File: config.mk
export PLATFORM = ihp-sg13g2
export DESIGN_NAME = trigger_ring_seq
export DESIGN_NICKNAME = d
export VERILOG_FILES = /design/src/rtl/trigger_ring_seq_pkg.sv /design/src/rtl/ring_step_timer.sv /design/src/rtl/trigger_ring_seq.sv
export SDC_FILE = /design/constraint.sdc
export NUM_CORES = 1
export LEC_CHECK = 0
export ABC_AREA = 0
export BUFFER_PORTS_ARGS = -buffer_cell sg13g2_buf_2
export CORE_MARGIN = 24
export CORE_UTILIZATION = 45
export DETAILED_ROUTE_END_ITERATION = 10
export GPL_ROUTABILITY_DRIVEN = 1
export GPL_TIMING_DRIVEN = 0
export PLACE_DENSITY = 0.84
export SLEW_MARGIN = 5
export SYNTH_ARGS = -nofsm -noshare
export SYNTH_HDL_FRONTEND = slang
export SYNTH_SLANG_ARGS = --single-unit
File: constraint.sdc
create_clock -name i_clk -period 1.45 [get_ports i_clk]
set_clock_uncertainty 0.05 [all_clocks]
set_input_delay 0.29 -clock i_clk [delete_from_list [all_inputs] [get_ports i_clk]]
set_output_delay 0.29 -clock i_clk [all_outputs]
set_load 0.05 [all_outputs]
File: src/rtl/trigger_ring_seq_pkg.sv
// trigger_ring_seq_pkg: state encodings and strobe levels shared by the ring sequencer.
package trigger_ring_seq_pkg;
  typedef enum logic [2:0] {
    S_IDLE  = 3'd0,
    S_CLEAR = 3'd1,
    S_GATE  = 3'd2,
    S_PULSE = 3'd3,
    S_HOLD  = 3'd4,
    S_WAIT  = 3'd5
  } state_t;
  localparam logic STB_ON  = 1'b1;
  localparam logic STB_OFF = 1'b0;
endpackage

File: src/rtl/ring_step_timer.sv
// ring_step_timer: loadable down-counter that saturates at zero and flags it.
module ring_step_timer #(
  parameter int W = 4
) (
  input  logic         clk,
  input  logic         rst_n,
  input  logic         load,
  input  logic [W-1:0] val,
  output logic         zero
);
  logic [W-1:0] cnt;
  always_ff @(posedge clk or negedge rst_n)
    if (!rst_n) cnt <= '0;
    else cnt <= load ? val : (cnt != '0) ? cnt - 1'b1 : cnt;
  assign zero = (cnt == '0);
endmodule

File: src/rtl/trigger_ring_seq.sv
// trigger_ring_seq: trigger-ring step sequencer; define RING_CHECK_EN to enable the ring feedback check.
module trigger_ring_seq
  import trigger_ring_seq_pkg::*;
#(
  parameter int N          = 8,
  parameter int GATE_SETUP = 2,
  parameter int PULSE_W    = 1,
  parameter int STEP_PER   = 16,
  parameter int CLR_W      = 2
) (
  input  logic                 i_clk,
  input  logic                 i_rst_n,
  input  logic                 i_start,
  input  logic                 i_stop,
  input  logic                 i_single,
  input  logic                 i_clear,
  input  logic [N-1:0]         i_ring,
  output logic [N-1:0]         o_set_gate,
  output logic [N-1:0]         o_ac_set,
  output logic [N-1:0]         o_reset_gate,
  output logic [N-1:0]         o_ac_reset,
  output logic [N-1:0]         o_dc_set_n,
  output logic [N-1:0]         o_dc_reset_n,
  output logic [$clog2(N)-1:0] o_stage,
  output logic                 o_step,
  output logic                 o_busy,
  output logic                 o_err
);
  localparam int SW = $clog2(N);
  localparam int TW = $clog2(STEP_PER + 1);
  localparam int WAIT_L = STEP_PER - GATE_SETUP - PULSE_W - 2;
  localparam logic [N-1:0] DC_SET_N = ~N'(1);
  localparam logic [N-1:0] DC_RST_N = N'(1);
  state_t state, ns;
  logic [SW-1:0] nx;
  logic [N-1:0] cur_oh, nx_oh;
  logic [TW-1:0] t_val;
  logic t_zero, mis, stop_pend, one_shot, act;
  assign nx = (o_stage == SW'(N - 1)) ? '0 : o_stage + 1'b1;
  assign cur_oh = N'(1) << o_stage;
  assign nx_oh = N'(1) << nx;
  assign act = ns inside {S_GATE, S_PULSE, S_HOLD};
  assign t_val = (ns == S_GATE)  ? TW'(GATE_SETUP - 1) :
                 (ns == S_PULSE) ? TW'(PULSE_W - 1) :
                 (ns == S_WAIT)  ? TW'(WAIT_L) :
                 (ns == S_CLEAR) ? TW'(CLR_W - 1) : '0;
  // Every phase reloads the shared timer on entry and leaves when it reaches zero.
  ring_step_timer #(.W(TW)) u_timer (
    .clk  (i_clk),
    .rst_n(i_rst_n),
    .load (ns != state),
    .val  (t_val),
    .zero (t_zero)
  );
`ifdef RING_CHECK_EN
  assign mis = (state == S_WAIT) & t_zero & (i_ring != cur_oh);
  always_ff @(posedge i_clk or negedge i_rst_n)
    if (!i_rst_n) o_err <= 1'b0;
    else o_err <= (ns == S_CLEAR) ? 1'b0 : o_err | mis;
`else
  logic unused_ring;
  assign unused_ring = ^i_ring;
  assign mis = 1'b0;
  assign o_err = 1'b0;
`endif
  always_comb begin
    ns = state;
    case (state)
      S_IDLE:  ns = i_clear ? S_CLEAR : (i_start | i_single) ? S_GATE : S_IDLE;
      S_CLEAR: ns = t_zero ? S_IDLE : S_CLEAR;
      S_GATE:  ns = t_zero ? S_PULSE : S_GATE;
      S_PULSE: ns = t_zero ? S_HOLD : S_PULSE;
      S_HOLD:  ns = S_WAIT;
      S_WAIT:  ns = !t_zero ? S_WAIT :
                    (i_start & ~stop_pend & ~i_stop & ~one_shot & ~mis) ? S_GATE : S_IDLE;
      default: ns = S_IDLE;
    endcase
  end
  // Outputs are registered from the next state so strobes line up with the state they belong to.
  always_ff @(posedge i_clk or negedge i_rst_n)
    if (!i_rst_n) begin
      state        <= S_IDLE;
      o_stage      <= '0;
      o_set_gate   <= '0;
      o_reset_gate <= '0;
      o_ac_set     <= '0;
      o_ac_reset   <= '0;
      o_dc_set_n   <= DC_SET_N;
      o_dc_reset_n <= DC_RST_N;
      o_step       <= STB_OFF;
      o_busy       <= 1'b0;
      stop_pend    <= 1'b0;
      one_shot     <= 1'b0;
    end else begin
      state        <= ns;
      o_stage      <= (state == S_HOLD) ? nx : (ns == S_CLEAR) ? '0 : o_stage;
      o_set_gate   <= act ? nx_oh : '0;
      o_reset_gate <= act ? cur_oh : '0;
      o_ac_set     <= (ns == S_PULSE) ? nx_oh : '0;
      o_ac_reset   <= (ns == S_PULSE) ? cur_oh : '0;
      o_dc_set_n   <= (ns == S_CLEAR) ? DC_SET_N : '1;
      o_dc_reset_n <= (ns == S_CLEAR) ? DC_RST_N : '1;
      o_step       <= (ns == S_WAIT && state != S_WAIT) ? STB_ON : STB_OFF;
      o_busy       <= (ns != S_IDLE);
      stop_pend    <= (ns == S_IDLE) ? 1'b0 : stop_pend | i_stop;
      one_shot     <= (ns == S_IDLE) ? 1'b0 : one_shot | (state == S_IDLE & i_single);
    end
endmodule

Word-level counts from Yosys, hierarchy flattened
Index checks and enable logic that the tools add are counted.
{"block": "word_totals", "ff_bits": 57, "output_inout_bits": 54, "word_cells": 75}
{"block": "classes", "add_sub_neg": 2, "n_eq_ne": 13, "shift": 2, "n_mux": 26, "n_bitwise": 10, "reduce_logical": 9}
{"cell": "8-bit 2-to-1 mux", "count": 5}
{"cell": "3-bit one-hot mux with 6 select lines", "count": 1}
{"cell": "1-bit by 3-bit << shifter with 8-bit output, first input constant", "count": 2}
{"cell": "3-bit equality test, second input constant", "count": 5}
{"cell": "3-bit 2-to-1 mux", "count": 5}
{"cell": "3-bit by 2-bit equality test with 1-bit output, second input constant", "count": 4}
{"cell": "4-bit 2-to-1 mux", "count": 3}
{"cell": "5-bit 2-to-1 mux", "count": 2}
{"cell": "1-bit 2-to-1 mux", "count": 7}
{"cell": "3-bit by 1-bit equality test with 1-bit output, second input constant", "count": 2}
{"cell": "3-bit logical NOT", "count": 2}
{"cell": "2-bit 2-to-1 mux", "count": 3}
{"cell": "3-bit nonzero test", "count": 2}
{"cell": "5-bit logical NOT", "count": 1}
{"cell": "5-bit nonzero test", "count": 1}
{"cell": "5-bit by 1-bit subtractor with 5-bit output, second input constant", "count": 1}
{"cell": "1-bit bitwise AND", "count": 4}
{"cell": "2-bit nonzero test", "count": 2}
{"cell": "3-bit by 1-bit adder with 3-bit output, second input constant", "count": 1}
{"cell": "3-bit != test", "count": 1}
{"cell": "3-bit != test, second input constant", "count": 1}
{"cell": "1-bit inverter", "count": 3}
{"cell": "1-bit OR", "count": 3}
{"cell": "1-bit logical AND", "count": 1}

Logic depth before layout (Yosys ltp)
Gate-level depths: netlist of run 1.
{"block": "logic_depth", "depth_word": 13, "depth_mapped": 6, "ltp_nobuf": 5}

By module
Synthesis of run 1 repeated with hierarchy kept, for this count alone.
{"block": "unflattened", "cells_unflattened": 177, "area_unflattened_um2": 2935.5}
{"mod": "trigger_ring_seq", "n_inst": 1, "cells_each": 150, "area_each_um2": 2458.4, "seq_area_each_um2": 1322.7}
{"mod": "ring_step_timer", "n_inst": 1, "cells_each": 27, "area_each_um2": 477.1, "seq_area_each_um2": 244.9}

Least setup slack after synthesis of run 1
Ideal clock, no wire load.
{"block": "synth_path", "path_kind": "register to register", "startpoint": "register u_timer.cnt[0]", "endpoint": "register o_reset_gate[4]", "setup_ps": 142, "t_arrival_ps": 904, "required_time_ps": 1258, "setup_slack_ps": 354, "stages_incl_launch_ff": 6, "path_buffers": 1, "synth_period_minus_slack_ps": 1096, "cell_sequence": "dfrbpq_1 or4_2 nor3_2 a221oi_1 buf_4 nor4_2"}
{"block": "synth_via", "elab_chain_cells": 6, "elab_cells_between_ends": 11}
{"item": "start: declaration", "line": "ring_step_timer.sv:11", "source": "logic [W-1:0] cnt;"}
{"item": "start signal: assignment", "line": "ring_step_timer.sv:14", "source": "else cnt <= load ? val : (cnt != '0) ? cnt - 1'b1 : cnt;"}
{"item": "5-bit logical NOT *", "line": "ring_step_timer.sv:15", "source": "assign zero = (cnt == '0);"}
{"item": "3-bit 2-to-1 mux (tied with other cells)", "line": "trigger_ring_seq.sv:74", "source": "S_WAIT: ns = !t_zero ? S_WAIT :"}
{"item": "3-bit one-hot mux with 6 select lines *", "line": "trigger_ring_seq.sv:68", "source": "case (state)"}
{"item": "3-bit by 2-bit equality test with 1-bit output / 3-bit equality test (equally long branches)", "line": "trigger_ring_seq.sv:42", "source": "assign act = ns inside {S_GATE, S_PULSE, S_HOLD};"}
{"item": "3-bit nonzero test *", "line": "trigger_ring_seq.sv:42"}
{"item": "8-bit 2-to-1 mux *", "line": "trigger_ring_seq.sv:98", "source": "o_reset_gate <= act ? cur_oh : '0;"}
{"item": "end signal: assignment", "line": "trigger_ring_seq.sv:98"}
{"item": "end: declaration", "line": "trigger_ring_seq.sv:20", "source": "output logic [N-1:0] o_reset_gate,"}
Mark *: on every way between the ends. The rest lies on a longest branch, timed or not.
A chain may end at the register's enable or synchronous reset.

Final worst setup path of run 1
{"block": "layout_path", "startpoint": "register state[2]", "endpoint": "register stop_pend"}
{"block": "layout_via", "elab_chain_cells": 4, "elab_cells_between_ends": 9}
{"item": "start: declaration", "line": "trigger_ring_seq.sv:34", "source": "state_t state, ns;"}
{"item": "start signal: assignment", "line": "trigger_ring_seq.sv:95", "source": "state <= ns;"}
{"item": "3-bit equality test (tied with other cells)", "line": "trigger_ring_seq.sv:68"}
{"item": "3-bit one-hot mux with 6 select lines *", "line": "trigger_ring_seq.sv:68"}
{"item": "3-bit logical NOT *", "line": "trigger_ring_seq.sv:105", "source": "stop_pend <= (ns == S_IDLE) ? 1'b0 : stop_pend | i_stop;"}
{"item": "1-bit 2-to-1 mux *", "line": "trigger_ring_seq.sv:105"}
{"item": "end signal: assignment", "line": "trigger_ring_seq.sv:105"}
{"item": "end: declaration", "line": "trigger_ring_seq.sv:38", "source": "logic t_zero, mis, stop_pend, one_shot, act;"}
Marked as above.

==> metrics.txt, run 1 <==
# TYPE chip_impl_metric gauge
chip_impl_metric{name="num_vias",unit=""} 1365
chip_impl_metric{name="cp.arrival",unit="ns"} 1.45
chip_impl_info{name="crit-reg2reg-capture",value="stop_pend"} 1
chip_impl_metric{name="vias_per_instance",unit=""} 5.50
chip_impl_info{name="endpoint_kind",value="flip-flop"} 1
chip_impl_metric{name="grt_overflow",unit=""} 0
chip_impl_metric{name="antenna_cells_inserted",unit=""} 0
chip_impl_metric{name="number_of_synthesis_warnings",unit=""} 1
chip_impl_info{name="slowest_stage",value="a221oi_1"} 1
chip_impl_metric{name="max_cap_viol_count",unit=""} 0
chip_impl_metric{name="io_pins",unit=""} 68
chip_impl_info{name="cpMostUsedCell",value="buf_2"} 1
chip_impl_metric{name="power.density",unit="nW/um2"} 898
chip_impl_metric{name="layout-area-overhead-vs-synth",unit="%"} 26.5
chip_impl_metric{name="drt_first_pass_iters",unit=""} 4
chip_impl_metric{name="wl_per_cell",unit="um"} 24.3
chip_impl_metric{name="finish.cell_count_without_fillers",unit=""} 248
chip_impl_metric{name="routability_cong",unit=""} 0.577
chip_impl_metric{name="cts.hold.buffers_added",unit=""} 0
chip_impl_metric{name="post_synth_num_cell_types",unit=""} 32
chip_impl_metric{name="clock_sink_count",unit=""} 32
chip_impl_metric{name="dp_hpwl",unit="um"} 4690
chip_impl_metric{name="leakagePower",unit="nW"} 171
chip_impl_metric{name="dp_cells",unit=""} 237
chip_impl_metric{name="critPathMaxFanout",unit=""} 8
chip_impl_metric{name="grt_first_pass_wirelength",unit="um"} 8720
chip_impl_metric{name="clockBufferDepth",unit=""} 2
chip_impl_metric{name="final.fill_count",unit=""} 308
chip_impl_metric{name="initial_utilization",unit=""} 0.475
chip_impl_metric{name="fanout_violations",unit=""} 0
chip_impl_metric{name="cp_bufs_invs",unit=""} 5
chip_impl_metric{name="fp.dieH",unit="um"} 128
chip_impl_info{name="clk_root_buffer_cell",value="buf_4"} 1
chip_impl_info{name="synthTopCellsByArea",value="dfrbpq_1, buf_1, nor3_2"} 1
chip_impl_metric{name="path_depth",unit=""} 7
chip_impl_metric{name="drc",unit=""} 0
chip_impl_info{name="crit_type",value="flip-flop to flip-flop"} 1
chip_impl_metric{name="antenna_found_initial",unit=""} 0
chip_impl_metric{name="placementRows",unit=""} 20
chip_impl_metric{name="cpPeakStageDelay",unit="ns"} 0.26
chip_impl_metric{name="ff2ff_setup_slack",unit="ns"} 0.05
chip_impl_info{name="cpLargestDelayFamily",value="buffers and inverters"} 1
chip_impl_info{name="classification_of_the_worst_slack_hold_path",value="input port to flip-flop"} 1
chip_impl_metric{name="finalHoldViolCount",unit=""} 0
chip_impl_metric{name="grt_util_all_layers",unit=""} 0.0508
chip_impl_metric{name="grt_start_max_net_pins",unit=""} 9
chip_impl_metric{name="fp.coreArea",unit="um2"} 5990
chip_impl_metric{name="setup_violations",unit=""} 0
chip_impl_metric{name="worstSkewPairLatency",unit="ns"} 0.22
chip_impl_info{name="crit_end",value="stop_pend"} 1
chip_impl_metric{name="synth-seq-cells",unit=""} 32
chip_impl_metric{name="tightest_slew",unit="ns"} 0.310
chip_impl_metric{name="cts.clk_slew.worst_paths",unit="ns"} 0.04
chip_impl_metric{name="syn-cell-area",unit="um2"} 2840
chip_impl_info{name="outcome",value="finished clean"} 1
chip_impl_metric{name="clock_tree.htree_level_count",unit=""} 3
chip_impl_metric{name="count_of_pins_over_their_slew_limit",unit=""} 0
chip_impl_metric{name="synth-seq-area-share",unit=""} 0.551
chip_impl_metric{name="grt_pass1_vias",unit=""} 1380
chip_impl_info{name="critical_path.startpoint_type",value="flip-flop"} 1
chip_impl_metric{name="required",unit="ns"} 1.49
chip_impl_metric{name="synth.avg_cell_area",unit="um2"} 17.1
chip_impl_info{name="setup.worst_path.start",value="state[2]"} 1
chip_impl_metric{name="post_route_cells_drive_above_1_share",unit=""} 0.302
chip_impl_metric{name="tap_cells",unit=""} 0
chip_impl_metric{name="numPortBuffers",unit=""} 50
chip_impl_metric{name="vdd.ir_drop.worst",unit="mV"} 7.86
chip_impl_info{name="synth.largest_area_cell",value="dfrbpq_1"} 1
chip_impl_metric{name="dp_slack",unit="ns"} -0.000581
chip_impl_metric{name="final_antenna_net_count",unit=""} 0
chip_impl_metric{name="inserted_clock_buffers",unit=""} 9
chip_impl_metric{name="die_width",unit="um"} 128
chip_impl_metric{name="fin_crit",unit="ns"} 1.40
chip_impl_info{name="timing.critical_path.cells",value="buf_2 -> buf_1 -> inv_1 -> a221oi_1 -> buf_4 -> buf_2 -> a21oi_1"} 1
chip_impl_metric{name="finalWirelength",unit="um"} 6030
chip_impl_metric{name="finalCritPeriodShare",unit=""} 0.969
chip_impl_info{name="rr_startpoint",value="state[2]"} 1
chip_impl_info{name="cts_tree",value="done"} 1
chip_impl_metric{name="nNetsFinal",unit=""} 264
chip_impl_metric{name="post_synthesis_cell_count",unit=""} 166
chip_impl_metric{name="worst-r2r-cell-count",unit=""} 7
chip_impl_metric{name="dieArea",unit="um2"} 16300
chip_impl_metric{name="dr.first_iter.drc_count",unit=""} 100
chip_impl_metric{name="slack_of_the_critical_path",unit="ns"} 0.0453
chip_impl_metric{name="max_slew_margin",unit=""} 0.876
chip_impl_metric{name="yosys.area.top_type_share",unit=""} 0.551
chip_impl_metric{name="finalSetupTns",unit="ns"} 0
chip_impl_metric{name="maxClockFrequency",unit="GHz"} 0.712
## synth_stat cells (all sizes together)
| cell | instances |
|---|---|
| buf | 38 |
| dfrbpq | 32 |
| nor3 | 17 |
| nand2 | 10 |
| nand2b | 9 |
| a21oi | 8 |
| nor2 | 7 |
| nor4 | 7 |
| inv | 6 |
| o21ai | 6 |
| a21o | 3 |
| a221oi | 3 |
| a22oi | 2 |
| nand3 | 2 |
| nand3b | 2 |
| nor2b | 2 |
| or3 | 2 |
| or4 | 2 |
| and2 | 1 |
| and3 | 1 |
| mux2 | 1 |
| nand4 | 1 |
| or2 | 1 |
| tiehi | 1 |
| tielo | 1 |
| xnor2 | 1 |
## stage by stage
step                power (mW)  instance area, um2  utilization  hold WS, ns
CTS                       3.22                3580        0.598        0.217
global route              3.40                3600        0.601        0.220
detailed placement        2.80                3450        0.576        0.227
global placement          2.74                3350        0.559        0.224
floorplan                 2.44                2900            -        0.209
finish                    3.23                3600        0.601        0.222
## sequential cells by signal, indices dropped and copies added, names as in the netlist
| name | flops |
|---|---|
| o_ac_reset | 5 |
| u_timer.cnt | 5 |
| o_reset_gate | 4 |
| o_set_gate | 4 |
| o_ac_set | 3 |
| o_stage | 3 |
| state | 3 |
| o_busy | 1 |
| o_dc_reset_n | 1 |
| o_step | 1 |
| one_shot | 1 |
| stop_pend | 1 |
## cell usage in the layout (no fill, tap or decap), types with 3 or more instances in the layout
cell type / instances
nor2_1: 7
tiehi: 8
a221oi_1: 3
dfrbpq_1: 32
nor4_1: 5
a21o_1: 3
buf_1: 49
nor3_1: 10
nor3_2: 7
nand2_1: 10
inv_1: 6
nand2b_1: 8
buf_4: 11
a21oi_1: 8
o21ai_1: 6
buf_2: 53
## how the worst min path moves through the flow
stage / start / end / slack, ns / cells after the start
2_1_floorplan: one_shot / one_shot / 0.21 / 2
3_3_place_gp: one_shot / one_shot / 0.22 / 2
3_5_place_dp: one_shot / one_shot / 0.23 / 2
4_1_cts: i_single / one_shot / 0.22 / 3
5_1_grt: i_stop / stop_pend / 0.22 / 3
6_report: i_single / one_shot / 0.22 / 3
## logic make-up (layout without fill, tap and decap cells)
| kind of cell | Yosys count | after routing | share of synthesized area |
|---|---|---|---|
| buffers and inverters | 44 | 119 | 0.115 |
| flip-flops | 32 | 32 | 0.551 |
| AND/OR/NAND/NOR | 64 | 64 | 0.237 |
| other | 2 | 9 | 0.00510 |
| AO/OA/AOI/OAI | 22 | 22 | 0.0810 |
| multiplexers | 1 | 1 | 0.00638 |
| XOR/XNOR | 1 | 1 | 0.00510 |
## layer usage
layer / routed length [um] / vias to the layer above / global-route usage
Metal5: 0 / - / 0
Metal4: 263 / 0 / 0
Metal3: 2840 / 51 / 0.0863
Metal2: 2930 / 594 / 0.120
Metal1: - / 720 / -
## timing repair
action	4_1_cts	5_1_grt
resized for setup	1	0
cloned	0	0
setup buffers	0	2
pin swaps	0	1
setup endpoints to repair	3	1
## area by class of cell
type / count / area (um2) / area share
inverters: 6 / 32.7 / 0.00908
flip-flops and latches: 32 / 1570 / 0.436
tie cells: 9 / 65.3 / 0.0182
multi-input cells: 88 / 936 / 0.260
repair buffers: 66 / 572 / 0.159
plain buffers: 38 / 294 / 0.0817
clock buffers: 9 / 131 / 0.0363
## report_power, final
| group | switching, mW | total [mW] | internal (mW) |
|---|---|---|---|
| logic | 0.858 | 1.29 | 0.427 |
| registers | 0.0781 | 1.53 | 1.45 |
| clock network | 0.191 | 0.417 | 0.226 |
| total | 1.13 | 3.23 | 2.10 |
## worst min-delay path, stage by stage
cell and delay (ns):
buf_2 0.07, a21oi_1 0.07, a21oi_1 0.03
Note: power is estimated with default switching activity, not from simulation.
==> run 2, diff against run 1 <==
--- a/config.mk
+++ b/config.mk
@@ -8,11 +8,13 @@
 export ABC_AREA = 0
 export BUFFER_PORTS_ARGS = -buffer_cell sg13g2_buf_2
 export CORE_MARGIN = 24
-export CORE_UTILIZATION = 45
+export CORE_UTILIZATION = 40
 export DETAILED_ROUTE_END_ITERATION = 10
 export GPL_ROUTABILITY_DRIVEN = 1
 export GPL_TIMING_DRIVEN = 0
-export PLACE_DENSITY = 0.84
+export HOLD_SLACK_MARGIN = 0.12
+export PLACE_DENSITY = 0.76
+export SKIP_CTS_REPAIR_TIMING = 1
 export SLEW_MARGIN = 5
 export SYNTH_ARGS = -nofsm -noshare
 export SYNTH_HDL_FRONTEND = slang
==> metrics.txt, run 2 (same netlist as run 1, synthesis figures left out) <==
# TYPE chip_impl_metric gauge
chip_impl_metric{name="max_cap_viol_count",unit=""} 0
chip_impl_metric{name="post-layout-total-power",unit="mW"} 3.22
chip_impl_metric{name="leakagePower",unit="nW"} 210
chip_impl_metric{name="post_route_cells_drive_above_1_share",unit=""} 0.304
chip_impl_metric{name="layout-area-overhead-vs-synth",unit="%"} 26.2
chip_impl_metric{name="routability_cong",unit=""} 0.565
chip_impl_metric{name="postPlaceCellArea",unit="um2"} 3440
chip_impl_metric{name="dr.first_iter.drc_count",unit=""} 47
chip_impl_metric{name="dp_slack",unit="ns"} 0.0153
chip_impl_metric{name="grt_overflow",unit=""} 0
chip_impl_metric{name="tap_cells",unit=""} 0
chip_impl_metric{name="required",unit="ns"} 1.47
chip_impl_metric{name="fin_crit",unit="ns"} 1.41
chip_impl_metric{name="vias_per_instance",unit=""} 5.35
chip_impl_metric{name="dieArea",unit="um2"} 17500
chip_impl_metric{name="cpPeakStageDelay",unit="ns"} 0.32
chip_impl_metric{name="dp_cells",unit=""} 236
chip_impl_metric{name="placementRows",unit=""} 21
chip_impl_metric{name="area.sequential",unit="um2"} 1570
chip_impl_metric{name="die_width",unit="um"} 132
chip_impl_metric{name="clock_tree.htree_level_count",unit=""} 3
chip_impl_metric{name="finalHoldViolCount",unit=""} 0
chip_impl_metric{name="drc",unit=""} 0
chip_impl_info{name="slowest_stage",value="or4_2"} 1
chip_impl_metric{name="io_pins",unit=""} 68
chip_impl_metric{name="metal3_routed_length",unit="um"} 2600
chip_impl_metric{name="ff2ff_setup_slack",unit="ns"} 0.04
chip_impl_metric{name="fanout_violations",unit=""} 0
chip_impl_metric{name="clock_sink_count",unit=""} 32
chip_impl_metric{name="dp_hpwl",unit="um"} 4650
chip_impl_metric{name="worstSkewPairLatency",unit="ns"} 0.21
chip_impl_metric{name="finalWirelength",unit="um"} 5790
chip_impl_metric{name="grt_util_all_layers",unit=""} 0.0451
chip_impl_info{name="outcome",value="finished clean"} 1
chip_impl_info{name="clk_root_buffer_cell",value="buf_4"} 1
chip_impl_metric{name="finalSetupTns",unit="ns"} 0
chip_impl_info{name="timing.critical_path.cells",value="or4_2 -> nor3_2 -> a221oi_1 -> buf_4 -> buf_2 -> nor4_2"} 1
chip_impl_metric{name="maxClockFrequency",unit="GHz"} 0.710
chip_impl_metric{name="initial_utilization",unit=""} 0.427
chip_impl_metric{name="cp_bufs_invs",unit=""} 2
chip_impl_metric{name="nNetsFinal",unit=""} 263
chip_impl_metric{name="final.fill_count",unit=""} 382
chip_impl_info{name="commonest_cells_after_routing_fill_and_taps_aside",value="buf_2, buf_1, dfrbpq_1"} 1
chip_impl_metric{name="clockBufferDepth",unit=""} 2
chip_impl_metric{name="setup_violations",unit=""} 0
chip_impl_info{name="cpLargestDelayFamily",value="simple AND/OR/NAND/NOR gates"} 1
chip_impl_metric{name="critPathMaxFanout",unit=""} 8
chip_impl_metric{name="fin_hold_ws",unit="ns"} 0.212
chip_impl_metric{name="fp.coreArea",unit="um2"} 6670
chip_impl_metric{name="cp.arrival",unit="ns"} 1.43
chip_impl_metric{name="count_of_pins_over_their_slew_limit",unit=""} 0
chip_impl_metric{name="power.density",unit="nW/um2"} 896
chip_impl_metric{name="finish.cell_count_without_fillers",unit=""} 247
chip_impl_metric{name="final_core_util",unit=""} 0.539
chip_impl_info{name="critical_path.startpoint_type",value="flip-flop"} 1
chip_impl_metric{name="final_antenna_net_count",unit=""} 0
chip_impl_metric{name="slack_of_the_critical_path",unit="ns"} 0.0419
chip_impl_metric{name="antenna_found_initial",unit=""} 0
chip_impl_metric{name="antenna_cells_inserted",unit=""} 0
chip_impl_metric{name="wl_per_cell",unit="um"} 23.5
chip_impl_info{name="reg.largest.list",value="o_ac_reset (5), u_timer.cnt (5)"} 1
chip_impl_metric{name="grt_pass1_vias",unit=""} 1324
chip_impl_info{name="final_common_cell",value="buf_2"} 1
chip_impl_metric{name="multi_input_area",unit="um2"} 936
chip_impl_metric{name="drt_first_pass_iters",unit=""} 4
chip_impl_metric{name="finalCritPeriodShare",unit=""} 0.971
chip_impl_info{name="endpoint_kind",value="flip-flop"} 1
chip_impl_metric{name="tightest_slew",unit="ns"} 0.307
chip_impl_metric{name="grt_start_max_net_pins",unit=""} 9
chip_impl_info{name="classification_of_the_worst_slack_hold_path",value="input port to flip-flop"} 1
chip_impl_metric{name="vdd.ir_drop.worst",unit="mV"} 4.66
chip_impl_metric{name="numPortBuffers",unit=""} 50
chip_impl_metric{name="final_std_cell_area_no_fill",unit="um2"} 3590
chip_impl_metric{name="grt_first_pass_wirelength",unit="um"} 8520
chip_impl_info{name="cts_tree",value="done"} 1
chip_impl_metric{name="inserted_clock_buffers",unit=""} 9
chip_impl_metric{name="max_slew_margin",unit=""} 0.878
chip_impl_metric{name="num_vias",unit=""} 1321
chip_impl_metric{name="fp.dieH",unit="um"} 132
chip_impl_metric{name="wl_metal2",unit="um"} 3040
chip_impl_metric{name="cts.clk_slew.worst_paths",unit="ns"} 0.04
chip_impl_metric{name="route.metal4.wl",unit="um"} 136
chip_impl_info{name="crit_type",value="flip-flop to flip-flop"} 1
[run 2: changes by cell type in the layout (fill, tap and decap cells not counted)]
| cell | before | now |
|---|---|---|
| buf_1 | 49 | 48 |
[run 2: area by class of cell]
type / count / share of cell area
timing repair buffer: 65 / 0.157
clock buffer: 9 / 0.0364
tie: 9 / 0.0182
multi-input combinational: 88 / 0.261
inverter: 6 / 0.00910
sequential: 32 / 0.437
buffer: 38 / 0.0819
[run 2: path summary, 6_finish.rpt]
path | startpoint | to | cells after the start
min in group asynchronous | i_rst_n | o_set_gate[2] | 2
worst max register to register | u_timer.cnt[0] | o_reset_gate[4] | 6
max in group asynchronous | i_rst_n | state[0] | 3
worst min register to register | one_shot | one_shot | 2
worst max-delay path | u_timer.cnt[0] | o_reset_gate[4] | 6
worst min-delay path | i_stop | stop_pend | 3
[run 2: power by group]
part | internal [mW] | switching [mW]
clock | 0.226 | 0.188
sequential | 1.45 | 0.0789
combinational | 0.427 | 0.847
total | 2.10 | 1.11
[run 2: tightest hold or removal path: cells and delay by family]
kind            cells  cell delay (ns)
compound gates      1             0.03
buf+inv             1             0.06
simple gates        1             0.05
[run 2: per-layer routing]
layer	global-route usage	part of all wire	up-vias
Metal5	0	0.0041	-
Metal4	0	0.023	2
Metal3	0.0736	0.45	29
Metal2	0.111	0.52	571
Metal1	-	-	719
==> run 3, diff against run 2 <==
--- a/config.mk
+++ b/config.mk
@@ -8,12 +8,12 @@
 export ABC_AREA = 0
 export BUFFER_PORTS_ARGS = -buffer_cell sg13g2_buf_2
 export CORE_MARGIN = 24
-export CORE_UTILIZATION = 40
+export CORE_UTILIZATION = 35
 export DETAILED_ROUTE_END_ITERATION = 10
 export GPL_ROUTABILITY_DRIVEN = 1
 export GPL_TIMING_DRIVEN = 0
 export HOLD_SLACK_MARGIN = 0.12
-export PLACE_DENSITY = 0.76
+export PLACE_DENSITY = 0.69
 export SKIP_CTS_REPAIR_TIMING = 1
 export SLEW_MARGIN = 5
 export SYNTH_ARGS = -nofsm -noshare
==> metrics.txt, run 3 (same netlist as run 1, synthesis figures left out) <==
# TYPE chip_impl_metric gauge
chip_impl_info{name="outcome",value="finished clean"} 1
chip_impl_metric{name="wl_per_cell",unit="um"} 24.2
chip_impl_metric{name="final_std_cell_area_no_fill",unit="um2"} 3600
chip_impl_metric{name="fin_crit",unit="ns"} 1.37
chip_impl_metric{name="finalCritPeriodShare",unit=""} 0.941
chip_impl_metric{name="dp_slack",unit="ns"} -0.0274
chip_impl_info{name="clk_root_buffer_cell",value="buf_4"} 1
chip_impl_metric{name="power.density",unit="nW/um2"} 899
chip_impl_metric{name="finalSetupTns",unit="ns"} 0
chip_impl_metric{name="count_of_pins_over_their_slew_limit",unit=""} 0
chip_impl_info{name="commonest_cells_after_routing_fill_and_taps_aside",value="buf_2, buf_1, dfrbpq_1"} 1
chip_impl_metric{name="cts.clk_slew.worst_paths",unit="ns"} 0.04
chip_impl_info{name="cpLargestDelayFamily",value="simple AND/OR/NAND/NOR gates"} 1
chip_impl_metric{name="vdd.ir_drop.worst",unit="mV"} 5.58
chip_impl_metric{name="initial_utilization",unit=""} 0.365
chip_impl_info{name="timing.critical_path.cells",value="or4_2 -> nor3_2 -> a221oi_1 -> buf_4 -> buf_2 -> nor4_2"} 1
chip_impl_metric{name="clock_sink_count",unit=""} 32
chip_impl_metric{name="final_antenna_net_count",unit=""} 0
chip_impl_metric{name="cp.arrival",unit="ns"} 1.39
chip_impl_metric{name="vias_per_instance",unit=""} 5.21
chip_impl_metric{name="cp_bufs_invs",unit=""} 2
chip_impl_metric{name="grt_start_max_net_pins",unit=""} 9
chip_impl_metric{name="tightest_slew",unit="ns"} 0.280
chip_impl_metric{name="worstSkewPairLatency",unit="ns"} 0.22
chip_impl_metric{name="drc",unit=""} 0
chip_impl_info{name="cts_tree",value="done"} 1
chip_impl_metric{name="grt_util_all_layers",unit=""} 0.0437
chip_impl_metric{name="tap_cells",unit=""} 0
chip_impl_metric{name="fp.coreArea",unit="um2"} 7800
chip_impl_info{name="crit_type",value="flip-flop to flip-flop"} 1
chip_impl_metric{name="clock_tree.htree_level_count",unit=""} 3
chip_impl_metric{name="antenna_found_initial",unit=""} 0
chip_impl_info{name="slowest_stage",value="or4_2"} 1
chip_impl_metric{name="max_cap_viol_count",unit=""} 0
chip_impl_metric{name="clockBufferDepth",unit=""} 2
chip_impl_metric{name="dr.first_iter.drc_count",unit=""} 51
chip_impl_metric{name="finalHoldViolCount",unit=""} 0
chip_impl_metric{name="post_route_cells_drive_above_1_share",unit=""} 0.306
chip_impl_info{name="final_common_cell",value="buf_2"} 1
chip_impl_metric{name="grt_overflow",unit=""} 0
chip_impl_metric{name="routability_cong",unit=""} 0.546
chip_impl_metric{name="die_width",unit="um"} 138
chip_impl_metric{name="drt_first_pass_iters",unit=""} 4
chip_impl_metric{name="grt_pass1_vias",unit=""} 1329
chip_impl_metric{name="num_vias",unit=""} 1293
chip_impl_info{name="reg.largest.list",value="o_ac_reset (5), u_timer.cnt (5)"} 1
chip_impl_metric{name="grt_first_pass_wirelength",unit="um"} 9010
chip_impl_metric{name="nNetsFinal",unit=""} 264
chip_impl_metric{name="dp_hpwl",unit="um"} 4900
chip_impl_metric{name="final_core_util",unit=""} 0.461
chip_impl_metric{name="fp.dieH",unit="um"} 138
chip_impl_metric{name="cpPeakStageDelay",unit="ns"} 0.32
chip_impl_metric{name="numPortBuffers",unit=""} 50
chip_impl_info{name="classification_of_the_worst_slack_hold_path",value="input port to flip-flop"} 1
chip_impl_metric{name="max_slew_margin",unit=""} 0.889
chip_impl_metric{name="maxClockFrequency",unit="GHz"} 0.733
chip_impl_metric{name="layout-area-overhead-vs-synth",unit="%"} 26.5
chip_impl_info{name="endpoint_kind",value="flip-flop"} 1
chip_impl_metric{name="inserted_clock_buffers",unit=""} 9
chip_impl_metric{name="critPathMaxFanout",unit=""} 8
chip_impl_metric{name="io_pins",unit=""} 68
chip_impl_metric{name="postPlaceCellArea",unit="um2"} 3440
chip_impl_metric{name="fanout_violations",unit=""} 0
chip_impl_metric{name="finalWirelength",unit="um"} 5990
chip_impl_metric{name="slack_of_the_critical_path",unit="ns"} 0.0849
chip_impl_metric{name="antenna_cells_inserted",unit=""} 0
chip_impl_metric{name="required",unit="ns"} 1.48
chip_impl_metric{name="fin_hold_ws",unit="ns"} 0.213
chip_impl_info{name="critical_path.startpoint_type",value="flip-flop"} 1
chip_impl_metric{name="dieArea",unit="um2"} 19100
chip_impl_metric{name="leakagePower",unit="nW"} 278
chip_impl_metric{name="setup_violations",unit=""} 0
chip_impl_metric{name="placementRows",unit=""} 23
## run 3: final cells by class
cell class	count	area (um2)
Fill cell	476	4200
Sequential cell	32	1570
Multi-Input combinational cell	88	936
Timing Repair Buffer	66	572
Buffer	38	294
Clock buffer	9	131
Tie cell	9	65.3
Inverter	6	34.5
## run 3: worst reg2reg max path, stage delays in order (launching register included)
cell and delay [ns]:
dfrbpq_1 0.23, or4_2 0.32, nor3_2 0.14, a221oi_1 0.13
buf_4 0.12, buf_2 0.14, nor4_2 0.09
## run 3: metrics by stage
step / instances / power, mW
after floorplan: 173 / 2.44
after global placement: 223 / 2.76
after detailed placement: 236 / 2.81
after CTS: 245 / 3.24
after global routing: 248 / 3.41
final: 248 / 3.24
## run 3: final timing paths
check / start / end / slack (ns) / cells past startpoint
max in group asynchronous: i_rst_n / state[0] / 0.64 / 3
setup / recovery: u_timer.cnt[0] / o_reset_gate[4] / 0.08 / 6
min in group asynchronous: i_rst_n / o_set_gate[6] / 0.35 / 2
setup reg to reg: u_timer.cnt[0] / o_reset_gate[4] / 0.08 / 6
hold / removal: i_stop / stop_pend / 0.21 / 3
hold reg to reg: one_shot / one_shot / 0.24 / 2
## run 3: routing by layer
| layer | wire, um | global-route usage |
|---|---|---|
| Metal4 | 34 | 0 |
| Metal3 | 2690 | 0.0683 |
| Metal2 | 3260 | 0.112 |
| Metal5 | 0 | 0 |
## run 3: report_power, final
part           total, mW  internal [mW]  switching (mW)
sequential          1.53           1.45          0.0815
clock              0.418          0.226           0.192
combinational       1.29          0.432           0.856
total               3.24           2.11            1.13
